--- config.mk ---
export PLATFORM = asap7
export DESIGN_NAME = pwm_multi
export DESIGN_NICKNAME = d
export VERILOG_FILES = /design/src/rtl/pwm_multi.sv
export SDC_FILE = /design/constraint.sdc
export NUM_CORES = 1
export LEC_CHECK = 0
export ABC_AREA = 1
export BUFFER_PORTS_ARGS = -buffer_cell BUFx4_ASAP7_75t_R
export CORE_ASPECT_RATIO = 1.25
export CORE_MARGIN = 3
export CORE_UTILIZATION = 65
export CORNER = TC
export DETAILED_ROUTE_END_ITERATION = 12
export GPL_ROUTABILITY_DRIVEN = 0
export GPL_TIMING_DRIVEN = 0
export PLACE_DENSITY_LB_ADDON = 0.08
export SYNTH_ARGS = -nofsm -noshare
export SYNTH_HDL_FRONTEND = slang
export SYNTH_SLANG_ARGS = --single-unit
--- constraint.sdc ---
# times in ps, capacitances in fF
create_clock -name clk -period 930 [get_ports clk]
set_input_delay 46.5 -clock clk [delete_from_list [all_inputs] [get_ports clk]]
set_output_delay 46.5 -clock clk [all_outputs]
set_load 3 [all_outputs]
--- src/rtl/pwm_multi.sv ---
// pwm_multi: N-channel complementary PWM generator with edge/center counting,
// per-channel dead-time, boundary-synchronous shadow registers and a period-start strobe.
module pwm_multi #(
   parameter int N_CH  = 2,
   parameter int CNT_W = 14,
   parameter int DT_W  = 8
) (
   input  logic                  clk,
   input  logic                  rst,
   input  logic                  en,
   input  logic                  center_mode,
   input  logic [CNT_W-1:0]      period_in,
   input  logic [N_CH*CNT_W-1:0] duty_in,
   input  logic [DT_W-1:0]       deadtime_in,
   input  logic                  cfg_wr,
   output logic [N_CH-1:0]       pwm_hi,
   output logic [N_CH-1:0]       pwm_lo,
   output logic                  period_start,
   output logic [CNT_W-1:0]      cnt
);

   typedef enum logic [2:0] {
      ST_OFF  = 3'd0,
      ST_LO   = 3'd1,
      ST_DT_H = 3'd2,
      ST_HI   = 3'd3,
      ST_DT_L = 3'd4
   } ch_state_t;

   localparam logic [CNT_W-1:0] CNT_ZERO = {CNT_W{1'b0}};
   localparam logic [CNT_W-1:0] CNT_ONE  = {{(CNT_W-1){1'b0}}, 1'b1};
   localparam logic [DT_W-1:0]  DT_ZERO  = {DT_W{1'b0}};
   localparam logic [DT_W-1:0]  DT_ONE   = {{(DT_W-1){1'b0}}, 1'b1};

   // True once the dead-time counter has covered 'dt' cycles; '>=' keeps a
   // mid-gap reduction of dt from stranding the channel in a gap state.
   function automatic logic dt_done(input logic [DT_W-1:0] dtc, input logic [DT_W-1:0] dt);
      logic [DT_W:0] nxt;
      nxt = {1'b0, dtc} + {{DT_W{1'b0}}, 1'b1};
      return (nxt >= {1'b0, dt});
   endfunction

   logic [CNT_W-1:0]      stg_period_r, shd_period_r, eff_period_s;
   logic [N_CH*CNT_W-1:0] stg_duty_r, shd_duty_r, eff_duty_s;
   logic [DT_W-1:0]       stg_dt_r, shd_dt_r, eff_dt_s;
   logic                  stg_center_r, shd_center_r, eff_center_s;
   logic                  pend_r, boundary_s, run_ok_s;
   logic [CNT_W-1:0]      cnt_r, cnt_s;
   logic                  dir_r, dir_s;
   logic [N_CH-1:0]       raw_s, hi_r, lo_r;
   ch_state_t             enter_hi_s, enter_lo_s;
   ch_state_t             st_r  [N_CH];
   ch_state_t             st_s  [N_CH];
   logic [DT_W-1:0]       dtc_r [N_CH];
   logic [DT_W-1:0]       dtc_s [N_CH];

   // Boundary detection; on a boundary cycle the staged values already govern the logic.
   // pend_r lets a fresh cfg_wr (or reset) produce a boundary while the period is 0.
   always_comb begin
      boundary_s = en && (cnt_r == CNT_ZERO) && ((shd_period_r != CNT_ZERO) || pend_r);
      if (boundary_s) begin
         eff_period_s = stg_period_r;
         eff_duty_s   = stg_duty_r;
         eff_dt_s     = stg_dt_r;
         eff_center_s = stg_center_r;
      end else begin
         eff_period_s = shd_period_r;
         eff_duty_s   = shd_duty_r;
         eff_dt_s     = shd_dt_r;
         eff_center_s = shd_center_r;
      end
      run_ok_s = en && (eff_period_s != CNT_ZERO);
   end

   // Staging registers capture host configuration on cfg_wr.
   always_ff @(posedge clk) begin
      if (rst) begin
         stg_period_r <= CNT_ZERO;
         stg_duty_r   <= {(N_CH*CNT_W){1'b0}};
         stg_dt_r     <= DT_ZERO;
         stg_center_r <= 1'b0;
      end else if (cfg_wr) begin
         stg_period_r <= period_in;
         stg_duty_r   <= duty_in;
         stg_dt_r     <= deadtime_in;
         stg_center_r <= center_mode;
      end
   end

   // Shadow registers load from staging only at a boundary.
   always_ff @(posedge clk) begin
      if (rst) begin
         shd_period_r <= CNT_ZERO;
         shd_duty_r   <= {(N_CH*CNT_W){1'b0}};
         shd_dt_r     <= DT_ZERO;
         shd_center_r <= 1'b0;
         pend_r       <= 1'b1;
      end else begin
         if (boundary_s) begin
            shd_period_r <= stg_period_r;
            shd_duty_r   <= stg_duty_r;
            shd_dt_r     <= stg_dt_r;
            shd_center_r <= stg_center_r;
         end
         pend_r <= boundary_s ? cfg_wr : (pend_r | cfg_wr);
      end
   end

   // Counter next value; a boundary always restarts the count upward (dir 0 = up).
   always_comb begin
      cnt_s = cnt_r;
      dir_s = dir_r;
      if (!en) begin
         cnt_s = cnt_r;
         dir_s = dir_r;
      end else if (eff_period_s == CNT_ZERO) begin
         cnt_s = CNT_ZERO;
         dir_s = 1'b0;
      end else if (!eff_center_s) begin
         cnt_s = (cnt_r == (eff_period_s - CNT_ONE)) ? CNT_ZERO : (cnt_r + CNT_ONE);
         dir_s = 1'b0;
      end else if (boundary_s || !dir_r) begin
         if (cnt_r == eff_period_s) begin
            cnt_s = cnt_r - CNT_ONE;
            dir_s = 1'b1;
         end else begin
            cnt_s = cnt_r + CNT_ONE;
            dir_s = 1'b0;
         end
      end else begin
         cnt_s = cnt_r - CNT_ONE;
         dir_s = 1'b1;
      end
   end

   // Counter and direction registers.
   always_ff @(posedge clk) begin
      if (rst) begin
         cnt_r <= CNT_ZERO;
         dir_r <= 1'b0;
      end else begin
         cnt_r <= cnt_s;
         dir_r <= dir_s;
      end
   end

   // Raw compare; D >= P pins the channel high even at the center-mode top count.
   always_comb begin
      raw_s = {N_CH{1'b0}};
      for (int i = 0; i < N_CH; i++) begin
         raw_s[i] = (eff_duty_s[i*CNT_W +: CNT_W] >= eff_period_s) ||
                    (cnt_r < eff_duty_s[i*CNT_W +: CNT_W]);
      end
      enter_hi_s = (eff_dt_s == DT_ZERO) ? ST_HI : ST_DT_H;
      enter_lo_s = (eff_dt_s == DT_ZERO) ? ST_LO : ST_DT_L;
   end

   // Per-channel gate FSM next state.
   always_comb begin
      for (int i = 0; i < N_CH; i++) begin
         st_s[i]  = st_r[i];
         dtc_s[i] = DT_ZERO;
         if (!run_ok_s) begin
            st_s[i] = ST_OFF;
         end else begin
            case (st_r[i])
               ST_OFF:  st_s[i] = raw_s[i] ? enter_hi_s : enter_lo_s;
               ST_DT_H: begin
                  if (!raw_s[i]) begin
                     st_s[i] = ST_LO;
                  end else if (dt_done(dtc_r[i], eff_dt_s)) begin
                     st_s[i] = ST_HI;
                  end else begin
                     st_s[i]  = ST_DT_H;
                     dtc_s[i] = dtc_r[i] + DT_ONE;
                  end
               end
               ST_HI:   st_s[i] = raw_s[i] ? ST_HI : enter_lo_s;
               ST_LO:   st_s[i] = raw_s[i] ? enter_hi_s : ST_LO;
               ST_DT_L: begin
                  if (raw_s[i]) begin
                     st_s[i] = ST_HI;
                  end else if (dt_done(dtc_r[i], eff_dt_s)) begin
                     st_s[i] = ST_LO;
                  end else begin
                     st_s[i]  = ST_DT_L;
                     dtc_s[i] = dtc_r[i] + DT_ONE;
                  end
               end
               default: st_s[i] = ST_OFF;
            endcase
         end
      end
   end

   // Channel state, dead-time counters and registered gate outputs.
   always_ff @(posedge clk) begin
      if (rst) begin
         for (int i = 0; i < N_CH; i++) begin
            st_r[i]  <= ST_OFF;
            dtc_r[i] <= DT_ZERO;
         end
         hi_r <= {N_CH{1'b0}};
         lo_r <= {N_CH{1'b0}};
      end else begin
         for (int i = 0; i < N_CH; i++) begin
            st_r[i]  <= st_s[i];
            dtc_r[i] <= dtc_s[i];
            hi_r[i]  <= (st_s[i] == ST_HI);
            lo_r[i]  <= (st_s[i] == ST_LO);
         end
      end
   end

   assign pwm_hi       = hi_r;
   assign pwm_lo       = lo_r;
   assign cnt          = cnt_r;
   assign period_start = boundary_s & ~rst;

endmodule
==> metrics.sh, run 1 <==
POSTCTSHOLDBUFS=51
PRE_CTS_WORST_SETUP_SLACK_PS=317
POST_SYNTH_AND_OR_NAND_NOR_AREA_FRACTION_PCT=34.2
YS_TYPES=37
DRT-INITIAL-DRC-COUNT=186
REMAINING_DRC_ERRORS=0
VIASPERCELL=7.21
OUTCOME='complete, no violations'
INTPOWER_mW=0.421
CTS_POST_SETUP_BUFFERS_INSERTED=0
DIE_Y_UM=23.9
WORSTPATHMAXFANOUT=10
DESIGN.DIE.AREA_UM2=486
SETUP-VIOLATIONS-FINAL=0
FINALCLOCKSKEW_PS=5.64
SYN_AREA_PER_CELL_UM2=0.116
TRITONCTS='done'
CTS_NUM_SINKS=144
DRT_FIRST_PASS_ITERS=4
CLK_TRANSITION_REPORTED_PATHS_PS=17
YOSYS.AREA_SHARE.XOR_XNOR_PCT=5.59
CRIT_TYPE='register to register'
PLACE_HPWL_UM=3220
FLOW.AREA_GROWTH_FROM_SYNTHESIS_PCT=12.1
SYNTH-ASYNC-RESET-RATIO_PCT=0
CLOCK.FMAX_GHz=1.59
FIRST_GLOBAL_VIAS=11900
FINAL_PERIOD_MINUS_WORST_SETUP_SLACK_PS=630
CLOCK_POWER_SHARE_PCT=26.9
ROWS=65
LAYOUT_WORST_PATH_CYCLE_SHARE_PCT=67.8
CRITPATHLAUNCHTYPE='register'
CTS_RESIZED=0
COMB_PWR_SHARE_PCT=42.4
GRT_REMAINING_OVERFLOW=0
POWER.IR.VDD_WORST_mV=1.41
POSTROUTEANTENNANETS=0
P_SWITCHING_mW=0.271
INSERTION_DELAY_PS=87
SWITCHING_SHARE_PCT=39.1
WORST_HOLD_PATH_TYPE='input port to register'
SLEW_HEADROOM_PCT=61.6
PLACEABLECOREAREA_UM2=250
UNREPAIRED_SETUP_ENDPOINTS_AFTER_GLOBAL_ROUTING='no'
POWER.SHARE.SEQUENTIAL_PCT=30.7
WL_PER_CELL_UM=2.37
FINAL_CELL_COUNT_NO_FILL=1725
SYNTH_COMMONEST_CELLS='209 x NAND2x1_ASAP7_75t_R, 200 x NOR2x1_ASAP7_75t_R, 193 x INVx1_ASAP7_75t_R'
SHARE_OF_CELLS_ABOVE_DRIVE_STRENGTH_1_PCT=28.2
NETLIST.AREA_LEADER.SHARE_PCT=25.2
TIMING_MAX_TRANSITION_VIOLATIONS_FINAL=0
POSTSYNTH.TOPFLOPCELL='DFFHQNx1_ASAP7_75t_R'
GRT_FIRST_PASS_WIRELENGTH_UM=6220
SYNTH-SEQ-CELLS=144
YOSYS-TOP-CELLS-AREA='DFFHQNx1_ASAP7_75t_R 25%, NAND2x1_ASAP7_75t_R 11%, NOR2x1_ASAP7_75t_R 10%, OAI21x1_ASAP7_75t_R 10%, AOI21x1_ASAP7_75t_R 6.4%'
HOLD_VIOLATIONS=0
INITIAL_CORE_UTIL_PCT=66.6
GRT_MAX_DEGREE=17
ACCUMULATED_NEGATIVE_SETUP_SLACK_PS=0
DP.CELLS=1643
IO_PINS=74
PLACED_INSTANCE_AREA_UM2=178
DETAIL_ROUTE.WIRELENGTH_UM=4090
SYNTH.CELL_AREA_UM2=167
FIN_AREA_UM2=187
CHIPWIDTH_UM=20.3
DR_TOTAL_VIAS=12400
PORTBUFFERS=71
WORSTPATHREQUIRED_PS=999
MAX_CAP_VIOL_COUNT=0
AREA_FRACTION_IN_COMPOUND_GATES_AFTER_SYNTHESIS_PCT=26.3
NETLIST_INSTANCES=1442
CELLLEAKAGEPOWER_nW=166
CTS.ROOT.BUFFER_CELL='BUFx4_ASAP7_75t_R'
NUMBER_OF_H_TREE_LEVELS=4
SYNTH-ADDER-AREA-SHARE_PCT=0.201
SYNTH.MOST_COMMON_CELL='NAND2x1_ASAP7_75t_R'
SYNTH_SEQUENTIAL_AREA_RATIO_PCT=25.2
SETUP_WS_FINAL_PS=300
POST-LAYOUT-TOTAL-POWER_mW=0.692
P_PER_AREA_mW_PER_MM2=3700
CTS.PATH.MAX_BUFFERS=2
ANTENNA-DIODE-COUNT=0
SYNTH.YOSYS.WARNINGS=1
GRTUSAGETOTAL_PCT=10.3
WORST_PIN_SLEW_PS=123
WORST-ENDPOINT-ARRIVAL_PS=700
SYNTH_TOP_AREA_CELL='DFFHQNx1_ASAP7_75t_R'
LARGEST_FAMILY_OF_LOGIC_CELLS_BY_SYNTHESIZED_AREA='simple AND/OR/NAND/NOR gates'
FINAL_NETS=1639
CTS-BUFFERS-INSERTED=17
SYNTH_FP_NETS=1498
CRITPATHCAPTURETYPE='register'
## flip-flops by register name, indices dropped and copies added, names as in the netlist, 6 cells and up
name          flops
stg_period_r     14
dtc_r            16
shd_dt_r          8
stg_dt_r          8
cnt              14
shd_duty_r       28
st_r              6
stg_duty_r       28
shd_period_r     14
## worst paths after layout
check,from,endpoint,slack [ps],depth (start not counted)
setup / recovery,cnt[0]$_SDFFE_PP0P_,cnt[5]$_SDFFE_PP0P_,300,16
hold / removal,en,cnt[1]$_SDFFE_PP0P_,5,3
setup reg to reg,cnt[0]$_SDFFE_PP0P_,cnt[5]$_SDFFE_PP0P_,300,16
hold reg to reg,stg_duty_r[6]$_SDFFE_PP0P_,shd_duty_r[6]$_SDFF_PP0_,66,2
## per-stage QoR
step / util [%] / hold slack, ps
CTS: 74.7 / 3.03
detailed placement: 71.0 / 68.2
global route: 74.7 / 1.92
finish: 74.7 / 5.10
floorplan: - / 57.2
global placement: 71.0 / 67.6
## cell usage in the layout (no fill, tap or decap), types with 31 or more instances in the layout
cell type and n:
XOR2x2_ASAP7_75t_R 55, NAND2x1_ASAP7_75t_R 209, AND2x2_ASAP7_75t_R 45, OAI21x1_ASAP7_75t_R 145, AOI21x1_ASAP7_75t_R 91, DFFHQNx1_ASAP7_75t_R 144, BUFx4_ASAP7_75t_R 72, AO21x1_ASAP7_75t_R 35
INVx1_ASAP7_75t_R 193, AND3x1_ASAP7_75t_R 31, NAND3x1_ASAP7_75t_R 42, OA21x2_ASAP7_75t_R 91, NOR2x1_ASAP7_75t_R 200, BUFx2_ASAP7_75t_R 97
## cell type report
type	count	area [µm²]
Tap cell	130	3.79
Sequential cell	144	42.0
Timing Repair Buffer	122	11.0
Buffer	66	5.48
Inverter	195	8.57
Multi-Input combinational cell	1037	111
Fill cell	1394	63.4
Clock inverter	5	0.452
Clock buffer	26	4.91
## kinds of logic (layout without fill, tap and decap cells)
| logic type | count (synthesis) | count (layout) |
|---|---|---|
| buffers and inverters | 261 | 414 |
| xor gates and xnor gates | 58 | 58 |
| AOI/OAI and AO/OA | 391 | 391 |
| DFF | 144 | 144 |
| adders and majority gates | 2 | 2 |
| and+or+nand+nor | 586 | 586 |
## routing by layer
| metal | routed length, µm | track usage (%) | vias up |
|---|---|---|---|
| M2 | 1290 | 19.7 | 6751 |
| M1 | - | - | 4885 |
| M7 | 0 | 0 | - |
| M6 | 0 | 0 | 0 |
| M3 | 2180 | 23.3 | 693 |
| M5 | 168 | 3.20 | 0 |
| M4 | 449 | 3.05 | 111 |
## worst max-delay path, cell delays in order, from the launching register on
cell	delay, ps
DFFHQNx1_ASAP7_75t_R	51
BUFx4f_ASAP7_75t_R	28
NAND2x2_ASAP7_75t_R	21
NOR2x2_ASAP7_75t_R	21
NAND2x2_ASAP7_75t_R	25
NOR2x2_ASAP7_75t_R	38
NAND2x2_ASAP7_75t_R	42
OAI21x1_ASAP7_75t_R	51
NAND2x1_ASAP7_75t_R	54
NOR3x2_ASAP7_75t_R	34
NAND3x2_ASAP7_75t_R	25
NOR3x1_ASAP7_75t_R	27
NAND2x1_ASAP7_75t_R	22
OAI21x1_ASAP7_75t_R	38
NOR2x2_ASAP7_75t_R	51
INVx2_ASAP7_75t_R	39
OAI21x1_ASAP7_75t_R	22
## power by group through the flow
stage	clock (mW)	combinational (mW)	sequential [mW]
after global routing	0.193	0.305	0.213
after CTS	0.187	0.291	0.212
final	0.186	0.293	0.212
after floorplan	0	0.247	0.217
after detailed placement	0	0.287	0.218
after global placement	0	0.284	0.218
(Power assumes the default switching activity.)
==> inputs of run 2 (changes only) <==
CORE_UTILIZATION = 56   (was 65)
clock period = 550 ps   (was 930 ps; I/O delays follow)
==> metrics.sh, run 2 (synthesized netlist as in run 1, its figures left out) <==
FILLERS=1610  # +15%
LARGEST_REGISTERS='shd_duty_r (28), stg_duty_r (28), dtc_r (16)'
ANTENNA-DIODE-COUNT=0  # unchanged
VIASPERCELL=6.87  # -4.7%
WORSTPATHREQUIRED_PS=621  # -378 ps
CRIT_TYPE='register to register'
CLK_TRANSITION_REPORTED_PATHS_PS=19  # +2 ps
DETAIL_ROUTE.WIRELENGTH_UM=4360  # +6.8%
GRT_REMAINING_OVERFLOW=0  # unchanged
IO_PINS=74  # unchanged
SETUP-VIOLATIONS-FINAL=0  # unchanged
CTS_NUM_SINKS=144  # unchanged
LAYOUT_COMMON_CELLS='196 x NAND2x1_ASAP7_75t_R, 194 x NOR2x1_ASAP7_75t_R, 192 x INVx1_ASAP7_75t_R'
HOLD_VIOLATIONS=0  # unchanged
CP_CELL_SEQUENCE='BUFx2, AND2x2, NAND2x1, NOR2x1, NAND2x2, NOR2x2, BUFx3, AOI21x1, XOR2x2, NAND2x1, NOR3x1, NAND3x1, NAND2x2, NOR2x2, AND3x1, OAI21x1, BUFx6f, NOR2x1'
CRIT_CELLS=18  # +2
CRITPATHLAUNCHTYPE='register'
CTS.ROOT.BUFFER_CELL='BUFx4_ASAP7_75t_R'
CLOCK.FMAX_GHz=1.85  # +17%
INSERTION_DELAY_PS=87  # about the same
LAYOUT_WORST_PATH_CYCLE_SHARE_PCT=98.3  # +30 points
FINALHOLDWORSTSLACK_PS=4.11  # -0.999 ps
INITIAL_CORE_UTIL_PCT=57.3  # -9.3 points
PLACE_HPWL_UM=3290  # +2.1%
NUMBER_OF_H_TREE_LEVELS=4  # unchanged
WORSTPATHMAXFANOUT=8  # -2
OUTCOME='complete, no violations'
PLACEABLECOREAREA_UM2=291  # +16%
CRITPATHCAPTURETYPE='register'
WORST_R2R_PATH_DEPTH=18  # +2
WORST_HOLD_PATH_TYPE='input port to register'
TRITONCTS='done'
SEQCELLAREA_UM2=42.0  # about the same
POSTROUTEANTENNANETS=0  # unchanged
POWER.IR.VDD_WORST_mV=2.89  # +110%
WORST-ENDPOINT-ARRIVAL_PS=611  # -88 ps
FINAL_NETS=1794  # +9.5%
GRT_MAX_DEGREE=17  # unchanged
CTS.PATH.MAX_BUFFERS=2  # unchanged
DR_TOTAL_VIAS=13000  # +4.5%
KIND_OF_CELL_ADDING_THE_MOST_DELAY_TO_THE_CRITICAL_PATH='simple AND/OR/NAND/NOR gates'
SLOWEST_DELAY_PS=49  # -5 ps
REMAINING_DRC_ERRORS=0  # unchanged
FLOW.AREA_GROWTH_FROM_SYNTHESIS_PCT=21.6
PLACED_INSTANCE_AREA_UM2=178  # +0.16%
FIN_AREA_UM2=203  # +8.5%
DIE_Y_UM=25.3  # +5.8%
SHARE_OF_CELLS_ABOVE_DRIVE_STRENGTH_1_PCT=35.8  # +7.6 points
CHIPWIDTH_UM=21.4  # +5.5%
GRTUSAGETOTAL_PCT=9.35  # -0.91 points
POST-LAYOUT-TOTAL-POWER_mW=1.25  # +81%
DRT-INITIAL-DRC-COUNT=137  # -26%
HOLD_PATH_DEPTH=4  # +1
PORTBUFFERS=71  # unchanged
SLOWEST_STAGE='DFFHQNx1_ASAP7_75t_R'
CRITICAL_PATH.N_BUFFERS_INVERTERS=3  # +1
P_PER_AREA_mW_PER_MM2=6180  # +67%
ACCUMULATED_NEGATIVE_SETUP_SLACK_PS=0  # unchanged
WORST_PIN_SLEW_PS=96.6  # -26.4 ps
GRT_FIRST_PASS_WIRELENGTH_UM=6350  # +2.1%
FIRST_GLOBAL_VIAS=11900  # +0.12%
DESIGN.DIE.AREA_UM2=542  # +12%
CELLLEAKAGEPOWER_nW=189  # +14%
FINALCLOCKSKEW_PS=6.99  # +1.36 ps
MOSTFREQUENTLAYOUTCELL='NAND2x1_ASAP7_75t_R'
SLEW_HEADROOM_PCT=69.8  # +8.3 points
MULTI_INPUT_COMB_AREA_UM2=112  # +1.0%
WL_PER_CELL_UM=2.31  # -2.6%
TIMING_MAX_TRANSITION_VIOLATIONS_FINAL=0  # unchanged
ROWS=70  # +7.7%
DRT_FIRST_PASS_ITERS=4  # unchanged
CTS-BUFFERS-INSERTED=17  # unchanged
FINAL_PERIOD_MINUS_WORST_SETUP_SLACK_PS=540  # -89.9 ps
MAX_CAP_VIOL_COUNT=0  # unchanged
-- run 2: cell types whose count changed in the layout (fill, tap and decap cells not counted), sizes merged --
cell / change
INV: -1
BUF: +157
-- run 2: path summary, 6_finish.rpt --
kind | to | startpoint | slack (ps)
worst max-delay path | dtc_r[0][8]$_SDFF_PP0_ | cnt[8]$_SDFFE_PP0P_ | 10
worst min-delay path | stg_duty_r[3]$_SDFFE_PP0P_ | duty_in[3] | 4
worst max register to register | dtc_r[0][8]$_SDFF_PP0_ | cnt[8]$_SDFFE_PP0P_ | 10
worst min register to register | shd_duty_r[4]$_SDFF_PP0_ | shd_duty_r[4]$_SDFF_PP0_ | 69
-- run 2: final cells by class --
cell class,count,share of cell area [%]
Multi-Input combinational cell,1037,55.1
Sequential cell,144,20.7
Timing Repair Buffer,278,12.0
Inverter,195,4.24
Buffer,65,3.06
Clock buffer,28,2.63
Tap cell,140,2.01
Clock inverter,4,0.180
-- run 2: worst min-delay path: stages --
cell                delay (ps)
BUFx2_ASAP7_75t_R           15
BUFx4_ASAP7_75t_R           24
BUFx2_ASAP7_75t_R           18
OA21x2_ASAP7_75t_R          22
-- run 2: metal layers --
metal | vias to the layer above | routed length (µm) | share of wire, % | track usage [%]
M1 | 5196 | - | - | -
M2 | 7036 | 1430 | 33 | 18.5
M3 | 652 | 2380 | 55 | 21.3
M4 | 111 | 417 | 9.6 | 2.50
M5 | 2 | 128 | 2.9 | 2.37
M6 | 0 | 0 | 0 | 0
M7 | - | 0 | 0 | 0
-- run 2: through the flow --
stage	setup WS [ps]	util [%]	cells
after global routing	-1.61	69.7	1891
after global placement	-59.5	61.2	1653
after CTS	0.340	67.1	1823
final	9.52	69.7	1891
after detailed placement	-63.2	61.2	1653
after floorplan	40.5	-	1442
-- run 2: power breakdown --
| group | leakage (nW) | switching [mW] | internal (mW) |
|---|---|---|---|
| logic | 149 | 0.331 | 0.232 |
| clock network | 8.26 | 0.131 | 0.201 |
| registers | 32.3 | 0.0175 | 0.341 |
| total | 189 | 0.480 | 0.774 |
-- run 2: repair_timing --
item / in CTS / in global routing
gates cloned: 0 / 2
hold buffers: 107 / 5
endpoints found under the hold margin: 56 / 5
setup buffers: 31 / 62
pin swaps: 14 / 30
setup endpoints to repair: 41 / 41
gates resized for setup: 19 / 42
==> inputs of run 3 (changes only) <==
GPL_TIMING_DRIVEN = unset   (was 0)
==> metrics.sh, run 3 (synthesized netlist as in run 1, its figures left out) <==
WORST_HOLD_PATH_TYPE='input port to register'
DRT-INITIAL-DRC-COUNT=180  # +31%
TIMING.HOLD.WORST.START='period_in[5]'
FILLERS=1654  # +2.7%
GRT_FIRST_PASS_WIRELENGTH_UM=5950  # -6.4%
CRITPATHLAUNCHTYPE='register'
WL_PER_CELL_UM=2.12  # -8.3%
IO_PINS=74  # unchanged
POWER.IR.VDD_WORST_mV=2.60  # -10%
GRT_MAX_DEGREE=83  # +66
WORSTPATHREQUIRED_PS=622  # about the same
GRT_BUSIEST_LAYER='M3'
GR-USAGE-M2_PCT=17.6  # -0.92 points
M2_LENGTH_UM=1370  # -4.5%
ACCUMULATED_NEGATIVE_SETUP_SLACK_PS=0  # unchanged
WORST-ENDPOINT-ARRIVAL_PS=603  # -8 ps
PRE_CTS_WORST_SETUP_SLACK_PS=-1.81  # +61.4 ps
DETAIL_ROUTE.WIRELENGTH_UM=3860  # -12%
LARGEST_REGISTERS='shd_duty_r (28), stg_duty_r (28), dtc_r (16)'
LAYOUT_WORST_PATH_CYCLE_SHARE_PCT=96.7  # -1.6 points
WORSTPATHMAXFANOUT=22  # +14
CRIT_TYPE='register to register'
CLOCK.FMAX_GHz=1.88  # +1.7%
SHARE_OF_CELLS_ABOVE_DRIVE_STRENGTH_1_PCT=32.3  # -3.5 points
WL_M3_UM=2040  # -15%
CTS.ROOT.BUFFER_CELL='BUFx4_ASAP7_75t_R'
GRT_REMAINING_OVERFLOW=0  # unchanged
NUMBER_OF_H_TREE_LEVELS=4  # unchanged
LAYOUT_COMMON_CELLS='207 x NAND2x1_ASAP7_75t_R, 199 x NOR2x1_ASAP7_75t_R, 191 x INVx1_ASAP7_75t_R'
FLOW.AREA_GROWTH_FROM_SYNTHESIS_PCT=18.0
ANTENNA-DIODE-COUNT=0  # unchanged
TIMING_MAX_TRANSITION_VIOLATIONS_FINAL=0  # unchanged
MOSTFREQUENTLAYOUTCELL='NAND2x1_ASAP7_75t_R'
OUTCOME='complete, no violations'
WORST_R2R_ENDPOINT='dtc_r[0][8]$_SDFF_PP0_'
CELLLEAKAGEPOWER_nW=178  # -6.2%
WORST_PIN_SLEW_PS=256  # +160 ps
SETUP_WS_FINAL_PS=18.3  # +8.83 ps
CTS_NUM_SINKS=144  # unchanged
HOLD_VIOLATIONS=0  # unchanged
WORST_R2R_PATH_DEPTH=18  # unchanged
MAX_CAP_VIOL_COUNT=0  # unchanged
POSTROUTEANTENNANETS=0  # unchanged
CTS.PATH.MAX_BUFFERS=2  # unchanged
CRITPATHCAPTURETYPE='register'
TRITONCTS='done'
FIRST_GLOBAL_VIAS=11600  # -2.6%
DRT_FIRST_PASS_ITERS=4  # unchanged
M4_LENGTH_UM=356  # -15%
ROWS=70  # unchanged
REG2REG_FROM='cnt[0]$_SDFFE_PP0P_'
FINALCLOCKSKEW_PS=6.44  # -0.552 ps
DIE_Y_UM=25.3  # unchanged
GRTUSAGEM3_PCT=18.9  # -2.5 points
REMAINING_DRC_ERRORS=0  # unchanged
PLACEABLECOREAREA_UM2=291  # unchanged
FINAL_PERIOD_MINUS_WORST_SETUP_SLACK_PS=532  # -8.83 ps
CLK_TRANSITION_REPORTED_PATHS_PS=18  # about the same
INITIAL_CORE_UTIL_PCT=57.3  # unchanged
P_PER_AREA_mW_PER_MM2=6090  # -1.5%
SETUP-VIOLATIONS-FINAL=0  # unchanged
INSERTION_DELAY_PS=87  # about the same
GLOBAL_ROUTE.USAGE.M4_PCT=2.50  # unchanged
CHIPWIDTH_UM=21.4  # unchanged
CTS-BUFFERS-INSERTED=17  # unchanged
FINAL_NETS=1725  # -3.8%
PORTBUFFERS=73  # +2.8%
SLEW_HEADROOM_PCT=19.9  # -50 points
DR_TOTAL_VIAS=12500  # -4.0%
VIASPERCELL=6.85  # -0.36%
R2R_SLACK_PS=18  # +9 ps
GRTUSAGETOTAL_PCT=8.53  # -0.82 points
DESIGN.DIE.AREA_UM2=542  # unchanged
PLACE_HPWL_UM=2920  # -11%
HOLD_PATH_DEPTH=4  # unchanged
ENDPOINT_WITH_THE_WORST_HOLD_SLACK='stg_period_r[5]$_SDFFE_PP0P_'
-- run 3: worst max-delay path by stage --
stage,startpoint,endpoint,slack (ps)
after floorplan,shd_period_r[2]$_SDFF_PP0_,dtc_r[0][0]$_SDFF_PP0_,41
after global placement,cnt[0]$_SDFFE_PP0P_,dtc_r[0][0]$_SDFF_PP0_,3
after detailed placement,cnt[0]$_SDFFE_PP0P_,dtc_r[0][2]$_SDFF_PP0_,-2
after CTS,cnt[0]$_SDFFE_PP0P_,dtc_r[0][13]$_SDFF_PP0_,4
after global routing,shd_period_r[0]$_SDFF_PP0_,dtc_r[0][0]$_SDFF_PP0_,-0.6
final,cnt[0]$_SDFFE_PP0P_,dtc_r[0][8]$_SDFF_PP0_,18
-- run 3: final cells by class --
| class | count | area, µm² | area share (%) |
|---|---|---|---|
| flip-flops and latches | 144 | 42.0 | 21.4 |
| repair buffers | 274 | 24.1 | 12.3 |
| clock inverters | 12 | 2.60 | 1.32 |
| clock buffers | 20 | 4.21 | 2.14 |
| well taps | 140 | 4.08 | 2.08 |
| inverters | 195 | 8.60 | 4.37 |
| multi-input cells | 1037 | 111 | 56.5 |
-- run 3: through the flow --
stage | power, mW | util [%] | std cells | hold slack, ps | instance area [µm²]
3_5_place_dp | 0.856 | 61.2 | 1644 | 62.3 | 178
2_1_floorplan | 0.784 | - | 1442 | 38.2 | 167
5_1_grt | 1.24 | 67.6 | 1822 | 0.0562 | 197
4_1_cts | 1.19 | 66.2 | 1782 | 0.318 | 193
3_3_place_gp | 0.853 | 61.2 | 1644 | 62.2 | 178
6_report | 1.20 | 67.6 | 1822 | 5.77 | 197
-- run 3: repair_timing --
item                       in CTS  in global routing
setup buffers                   4                 18
setup endpoints to repair       8                 28
pin swaps                       1                  7
resized for setup               0                 10
hold buffers                  102                 22
hold endpoints to repair       51                 22
-- run 3: report_power, final --
part	switching (mW)	total [mW]	internal, mW
Sequential	0.0178	0.359	0.341
Clock	0.148	0.323	0.175
Combinational	0.310	0.516	0.206
Total	0.475	1.20	0.722
-- run 3: layer usage --
layer | vias to the layer above | share of wire (%)
M3 | 542 | 53
M2 | 6802 | 36
M5 | 2 | 2.4
M1 | 5057 | -
M7 | - | 0
M6 | 0 | 0
M4 | 75 | 9.2
-- run 3: worst max-delay path: stages (launching register included) --
cell,delay (ps)
DFFHQNx1_ASAP7_75t_R,61
NAND2x2_ASAP7_75t_R,26
NOR2x2_ASAP7_75t_R,21
NAND2x2_ASAP7_75t_R,23
NOR2x2_ASAP7_75t_R,30
BUFx12f_ASAP7_75t_R,32
NAND3x2_ASAP7_75t_R,31
NAND2x1_ASAP7_75t_R,27
XOR2x2_ASAP7_75t_R,41
NOR2x1_ASAP7_75t_R,15
NAND2x1_ASAP7_75t_R,23
NOR3x1_ASAP7_75t_R,22
NOR2x2_ASAP7_75t_R,22
NAND2x2_ASAP7_75t_R,16
NOR2x2_ASAP7_75t_R,17
AND3x1_ASAP7_75t_R,32
OAI21x1_ASAP7_75t_R,13
BUFx6f_ASAP7_75t_R,25
NOR2x1_ASAP7_75t_R,12
